<file path="config.mk">
export PLATFORM = ihp-sg13g2
export DESIGN_NAME = instr_fetch_unit
export DESIGN_NICKNAME = d
export VERILOG_FILES = /design/src/rtl/instr_fetch_unit.sv
export SDC_FILE = /design/constraint.sdc
export NUM_CORES = 1
export LEC_CHECK = 0
export ABC_CLOCK_PERIOD_IN_PS = 1300
export BUFFER_PORTS_ARGS = -buffer_cell sg13g2_buf_4
export CORE_UTILIZATION = 34
export CTS_CLUSTER_DIAMETER = 100
export DETAILED_ROUTE_END_ITERATION = 7
export PLACE_DENSITY = 0.63
export SLEW_MARGIN = 40
export SYNTH_ARGS = -nofsm -noshare
export SYNTH_HDL_FRONTEND = slang
export SYNTH_SLANG_ARGS = --single-unit
</file>
<file path="constraint.sdc">
create_clock -name CLK -period 1.3 [get_ports CLK]
set_input_delay 0.26 -clock CLK [delete_from_list [all_inputs] [get_ports CLK]]
set_output_delay 0.26 -clock CLK [all_outputs]
set_load 0.03 [all_outputs]
</file>
<file path="src/rtl/instr_fetch_unit.sv">
// ============================================================================
// instr_fetch_unit
// ----------------------------------------------------------------------------
// Multi-cycle instruction fetch stage that sits directly downstream of the
// program counter. On a fetch request it captures the PC, issues a single
// valid/ready request to instruction memory, waits for the one-cycle response,
// latches the returned word into the instruction register and pulses PC_en
// for one cycle so the PC advances exactly once per completed fetch.
// Flushes (taken branches), misaligned PCs and memory timeouts are handled
// without ever producing a spurious PC_en.
//
// Parameters
//   ADDR_W   width of PC / memory address
//   DATA_W   instruction word width
//   TIMEOUT  cycles spent in WAIT/DRAIN without a response before faulting
//            (1 .. 2**CNT_W-1)
//   CNT_W    width of the timeout counter
//
// Ports
//   CLK            in   clock, rising edge
//   Reset_n        in   asynchronous active-low reset
//   PC             in   current PC from the program counter
//   Fetch_go       in   start a fetch (level, only looked at while idle)
//   Flush          in   abandon the current fetch (branch taken)
//   imem_req_valid out  request valid towards instruction memory
//   imem_req_ready in   memory accepts the request
//   imem_addr      out  request address (PC captured at fetch start)
//   imem_rsp_valid in   response valid, one cycle per accepted request
//   imem_rsp_data  in   response instruction word
//   Instr          out  instruction register
//   Instr_valid    out  Instr holds a fetched, unflushed word
//   PC_en          out  one-cycle advance enable for the program counter
//   Busy           out  a fetch is in progress (not IDLE, not ERROR)
//   Fault          out  one-cycle pulse on misaligned PC, sticky on timeout
// ============================================================================
module instr_fetch_unit #(
    parameter int ADDR_W  = 32,
    parameter int DATA_W  = 32,
    parameter int TIMEOUT = 255,
    parameter int CNT_W   = 8
) (
    input  logic              CLK,
    input  logic              Reset_n,
    input  logic [ADDR_W-1:0] PC,
    input  logic              Fetch_go,
    input  logic              Flush,
    output logic              imem_req_valid,
    input  logic              imem_req_ready,
    output logic [ADDR_W-1:0] imem_addr,
    input  logic              imem_rsp_valid,
    input  logic [DATA_W-1:0] imem_rsp_data,
    output logic [DATA_W-1:0] Instr,
    output logic              Instr_valid,
    output logic              PC_en,
    output logic              Busy,
    output logic              Fault
);

    typedef enum logic [2:0] {
        S_IDLE  = 3'd0,
        S_REQ   = 3'd1,
        S_WAIT  = 3'd2,
        S_DRAIN = 3'd3,
        S_ERROR = 3'd4
    } state_t;

    // The counter is cleared at the handshake and incremented once per
    // response-less cycle; reaching TIMEOUT-1 in such a cycle means TIMEOUT
    // cycles have gone by without a response.
    localparam logic [CNT_W-1:0] CNT_LAST = CNT_W'(TIMEOUT - 1);

    state_t           state;
    logic [CNT_W-1:0] cnt;

    always_ff @(posedge CLK or negedge Reset_n) begin
        if (!Reset_n) begin
            state          <= S_IDLE;
            cnt            <= '0;
            imem_req_valid <= 1'b0;
            imem_addr      <= '0;
            Instr          <= '0;
            Instr_valid    <= 1'b0;
            PC_en          <= 1'b0;
            Busy           <= 1'b0;
            Fault          <= 1'b0;
        end else begin
            // PC_en is a strict single-cycle pulse.
            PC_en <= 1'b0;

            unique case (state)
                S_IDLE: begin
                    // Misalign fault is a pulse: cleared on every idle cycle
                    // unless re-raised below.
                    Fault <= 1'b0;
                    if (Flush) begin
                        // Flush takes priority over a concurrent Fetch_go.
                        Instr_valid <= 1'b0;
                    end else if (Fetch_go) begin
                        if (PC[1:0] == 2'b00) begin
                            imem_addr      <= PC;
                            Instr_valid    <= 1'b0;
                            imem_req_valid <= 1'b1;
                            Busy           <= 1'b1;
                            state          <= S_REQ;
                        end else begin
                            Fault <= 1'b1;
                        end
                    end
                end

                S_REQ: begin
                    // imem_addr is not touched here, so it stays stable for
                    // the whole time the request is pending.
                    if (imem_req_ready) begin
                        // Once the handshake happens the memory owes a
                        // response; a flush in this same cycle must still
                        // drain it.
                        imem_req_valid <= 1'b0;
                        cnt            <= '0;
                        state          <= Flush ? S_DRAIN : S_WAIT;
                    end else if (Flush) begin
                        imem_req_valid <= 1'b0;
                        Busy           <= 1'b0;
                        state          <= S_IDLE;
                    end
                end

                S_WAIT, S_DRAIN: begin
                    cnt <= cnt + 1'b1;
                    if (imem_rsp_valid) begin
                        // Only an unflushed response in WAIT commits.
                        if ((state == S_WAIT) && !Flush) begin
                            Instr       <= imem_rsp_data;
                            Instr_valid <= 1'b1;
                            PC_en       <= 1'b1;
                        end
                        Busy  <= 1'b0;
                        state <= S_IDLE;
                    end else if (cnt == CNT_LAST) begin
                        Fault <= 1'b1;
                        Busy  <= 1'b0;
                        state <= S_ERROR;
                    end else if ((state == S_WAIT) && Flush) begin
                        state <= S_DRAIN;
                    end
                end

                S_ERROR: begin
                    // Terminal until reset.
                    Fault          <= 1'b1;
                    Busy           <= 1'b0;
                    imem_req_valid <= 1'b0;
                end

                default: begin
                    state          <= S_IDLE;
                    imem_req_valid <= 1'b0;
                    Busy           <= 1'b0;
                end
            endcase
        end
    end

endmodule

</file>
-- After elaboration in Yosys (flattened, before gate mapping)
Index checks and enable logic that the tools add are counted.
- register bits after elaboration: 80
- bits in latches: 0
- memory bits (writable): 0
- ROM bits: 0
- input bits: 70
- output and inout port bits: 69
- word-level logic and storage cells: 87
- memories kept: 0
- add/sub/neg operators: 1
- multipliers: 0
- divide/modulo/power cells: 0
- magnitude comparators: 0
- equality and inequality tests: 20
- shift operators: 0
- mux-type cells: 37
- bitwise logic cells: 3
- reductions and logical operators: 17
- operators with widths (cell ; number):
    3-bit two-way mux ; 8
    1-bit two-way mux ; 22
    2-bit inequality test (second input constant) ; 10
    8-bit case mux with 2 select lines ; 1
    3-bit inequality test (second input constant) ; 4
    3-bit case mux with 4 select lines ; 1
    6-bit AND reduction ; 2
    5-bit AND reduction ; 2
    1-bit case mux with 3 select lines ; 3
    8-bit by 1-bit adder with 8-bit output (second input constant) ; 1
    8-bit == test (second input constant) ; 1
    8-bit two-way mux ; 1
    3-bit by 2-bit == test with 1-bit output (second input constant) ; 2
    3-bit AND reduction ; 2
    4-bit inequality test (second input constant) ; 1
    4-bit AND reduction ; 1
    2-bit nonzero test ; 2
    3-bit by 1-bit == test with 1-bit output (second input constant) ; 1
    3-bit == test (second input constant) ; 1
    3-bit logical NOT ; 1
    1-bit inverter ; 3
    3-bit nonzero test ; 1
    1-bit logical AND ; 2
    2-bit logical NOT ; 1
    other kinds (4) ; 4

-- Depth between registers and ports, before layout
- depth after elaboration: 6
- depth in mapped cells: 6
- depth with buffers taken out: 4

-- Worst setup path before layout
No wires, ideal clock.
- kind: register to register
- start point: reg state[2]
- end point: reg Instr[0]
- library setup time: 0.122 ns
- data arrival time: 0.865 ns
- required time: 1.178 ns
- slack: 0.313 ns
- stages on the path, launching flop included: 6
- buffers on the path: 2
- period minus slack after synthesis: 0.987 ns
- path through: dfrbpq_1 nand2b_2 nor4_2 buf_8 buf_16 mux2_1
- longest elaborated chain between the ends: 3
- elaborated cells on any way between the ends: 5
- those cells by class: 2 x eq/ne; 3 x reduce/logical
- ends and longest elaborated chain (element ; RTL line ; text):
    start: declaration ; 72 ; state_t state;
    start signal: assignment ; 120 ; state <= Flush ? S_DRAIN : S_WAIT;
    3-bit by 2-bit == test with 1-bit output, on equally long branches ; 90, 132 ;
    2-bit OR reduction / 1-bit logical AND (equally long branches) ; 90, 132 ;
    3-bit AND reduction (no source line) (*) ; -- ;
    end signal: assignment ; 133 ; Instr <= imem_rsp_data;
    end: declaration ; 52 ; output logic [DATA_W-1:0] Instr,
Mark *: on every way between the ends. The rest lies on a longest branch, timed or not.
A chain may end at the register's enable or synchronous reset.

-- Final worst setup path
- start point: reg state[2]
- end point: reg Instr[17]
Same word-level chain as after synthesis.

==> metrics.md <==
| Metric | Value |
|---|---|
| Final setup viols | 0 |
| Top-count cell post-synth | dfrbpq_1 |
| N_diodes | 0 |
| Crit Path Class | reg -> reg |
| WL final | about 12,000 um |
| Avg Cell Area, Syn | 26.5 sq um |
| DRT Pass-1 Iters | 4 |
| Share of the synthesized area in the top cell type | 0.645 |
| Insertion delay to the later sink of the worst-skew pair | approximately 330 ps |
| Buffers added on ports | 138 |
| Post-CTS Resized | 0 |
| Metal4 WL post-DR | 17 um |
| Clock Tree Root | buf_4 |
| Worst setup path startpoint | state[2] |
| Total core area | 17,100 sq um |
| Crit Path Max Fanout | 8 |
| XOR/XNOR Fraction of Synth Area | 0.00239 |
| Vias in the first global route | 2,508 |
| CTS Buffer Depth | 2 |
| I/O pin total | 139 |
| P&R area growth vs syn | 39.3% |
| Routed vias/inst | 5.54 |
| WL/cell | 31.1 um |
| Slew of the pin with the lowest slew margin | between 200 and 300 ps |
| Place WS | 92.3 ps |
| CTS tree | built |
| Chip width | 169 um |
| RSZ-0062 raised after global routing | no |
| Share of layout cells above drive strength 1 | 0.450 |
| Count of cell types in the netlist | 31 |
| Global route overflow | 0 |
| Max-cap viol count | 0 |
| Synthesized flop and latch total | 80 |
| R2R cell count | 5 |
| Synth area leader | dfrbpq_1 |
| H-tree depth | 4 |
| Final HPWL DP | 10,000 um |
| P_leak | between 0.6 and 0.7 uW |
| Minimum clock period | 1110 ps |
| Hold depth | 2 |
| Cts bufs inserted | 17 |
| Final period util | 0.856 |
| Hold path start | imem_rsp_data[24] |
| Wl on Metal2 | 6960 um |
| Critical path's slowest cell | dfrbpq_1 |
| Vias | about 2,200 |
| Die Area | approximately 28,000 sq um |
| Largest net degree at the start of global routing | 17 |
| Final net count | 472 |
| Post-synthesis mux area share | 0.186 |
| Hold Vio Cnt, Final | 0 |
| Ys flop type | dfrbpq_1 |
| Clk pin slew, worst setup/hold paths | 30 ps |
| F_max | 0.899 GHz |
| DR iter-0 viols | around 90 |
| Metal3 routed WL | 5450 um |
| Placed Instances | 383 |
| Failing checks | fanout limit |
| Setup_tns | 0 ps |
| Post-synthesis sequential area ratio | 0.645 |
| Number of remaining DRC errors | 0 |
| Relative slew slack | 0.883 |
| Top cells by count, synth | dfrbpq_1, mux2_1, o21ai_1, a21oi_1, nor2_1 |
| Critical Path RT | 1510 ps |
| Mapped Nets | 299 |
| Critical Path Source Type | flip-flop |
| Max-slew violation count | 0 |
| Number of post-CTS setup repair buffers | 0 |
| Cell Pwr Density | 610 nW/um^2 |
| Simple-Gate Fraction of Synth Area | 0.0690 |
| Synthesized area | approximately 6000 sq um |
| Crit path largest cell delay | 230 ps |
| Crit path capture type | flip-flop |
| Status | complete, but fails checks |
| Crit path arrival time | 1320 ps |
| Worst path cell trace | nand2b_2 -> nor4_2 -> buf_8 -> buf_2 -> mux2_1 |
| CTS Hold Bufs | 0 |
| Critical R2R Launch | state[2] |
| Clk_skew | ~2.8 ps |
| Die Y | 169 um |
| Largest family of logic cells by synthesized area | multiplexers |
| Pins over their fanout limit | 1 |
| Utilization after layout | 0.495 |
| # rows | 34 |
| Initial antenna violation count | 0 |
| TAP cells | 0 |
| Fillers | 930 |
| Worst hold slack | 119 ps |
| Clk sink count | 80 |
| Placer congestion estimate | 0.508 |
| Wire length of the first global-routing pass | 18,700 um |
| Mapped Cells | between 200 and 250 |
| Setup WS post-layout | 187 ps |
| Syn. warnings | 1 |
| Compound-Gate Fraction of Synth Area | 0.0502 |
| Initial core utilization | 0.355 |
| Count of nets left with antenna violations after detail routing | 0 |
| Maximum vdd drop | between 3 and 4 mV |
| All-layer global routing usage | 0.0606 |
| Finished Layout Cells | 400 |
| Synth area leaders | dfrbpq_1, mux2_1, buf_16, o21ai_1, buf_8 |
| Worst min path class | in -> reg |
## through the flow
step / area [sq um] / power (uW)
2_1_floorplan: 6070 / 3440
3_3_place_gp: 8070 / 3660
4_1_cts: 8460 / 5220
5_1_grt: 8460 / 5320
6_report: 8460 / 5160
3_5_place_dp: 8070 / 3660
## worst max-delay path: cells and delay by family (launching register included)
| kind | cells | cell delay, ps |
|---|---|---|
| AND/OR/NAND/NOR | 2 | 290 |
| flip-flops | 1 | 230 |
| buffers and inverters | 2 | 280 |
| multiplexers | 1 | 190 |
## final timing paths
path | endpoint | slack (ps)
setup / recovery | Instr[17] | 190
hold / removal | Instr[24] | 120
setup reg to reg | Instr[17] | 190
hold reg to reg | imem_addr[1] | 280
max in group asynchronous | Instr[19] | 780
min in group asynchronous | Instr[25] | 140
## layout by cell type, fill, tap and decap left out, types with 2 or more instances in the layout
master,n
buf_4,142
dfrbpq_1,80
mux2_1,59
buf_8,18
o21ai_1,15
buf_1,11
buf_2,10
a21oi_1,9
nor2_1,8
nand2_1,6
nand3_1,5
a21o_1,4
inv_1,3
and2_1,3
mux2_2,3
nand2b_1,3
nand2b_2,2
nor2b_1,2
and4_1,2
nor3_2,2
a22oi_1,2
## flip-flops by register name (all words and copies together) (netlist names)
name / count
imem_addr: 32
state: 3
Busy: 1
Fault: 1
imem_req_valid: 1
Instr: 32
Instr_valid: 1
cnt: 8
PC_en: 1
## cell type report
class | instances | area, sq um | share of cell area
flip-flops and latches | 80 | 3920 | 0.463
repair buffers | 164 | 2260 | 0.268
multi-input cells | 136 | 1870 | 0.221
clock buffers | 17 | 392 | 0.0463
inverters | 3 | 16.3 | 0.00193
## logic make-up after synthesis
| kind of cell | count (synthesis) |
|---|---|
| mux | 62 |
| xor+xnor | 1 |
| simple gates | 42 |
| flops | 80 |
| compound gates | 31 |
| buf+inv | 13 |
## power by group
part / internal (uW) / switching [uW] / total, uW
Clock: 926 / 611 / 1540
Sequential: 3330 / 13.3 / 3350
Combinational: 164 / 110 / 275
Total: 4420 / 735 / 5160
## per-layer routing
metal   up-vias  GRT usage  share of wire
Metal1     1224          -              -
Metal5        -          0              0
Metal2      984      0.155           0.56
Metal3        6     0.0945           0.44
Metal4        0          0         0.0014
Power figures use the tool's default switching activity.
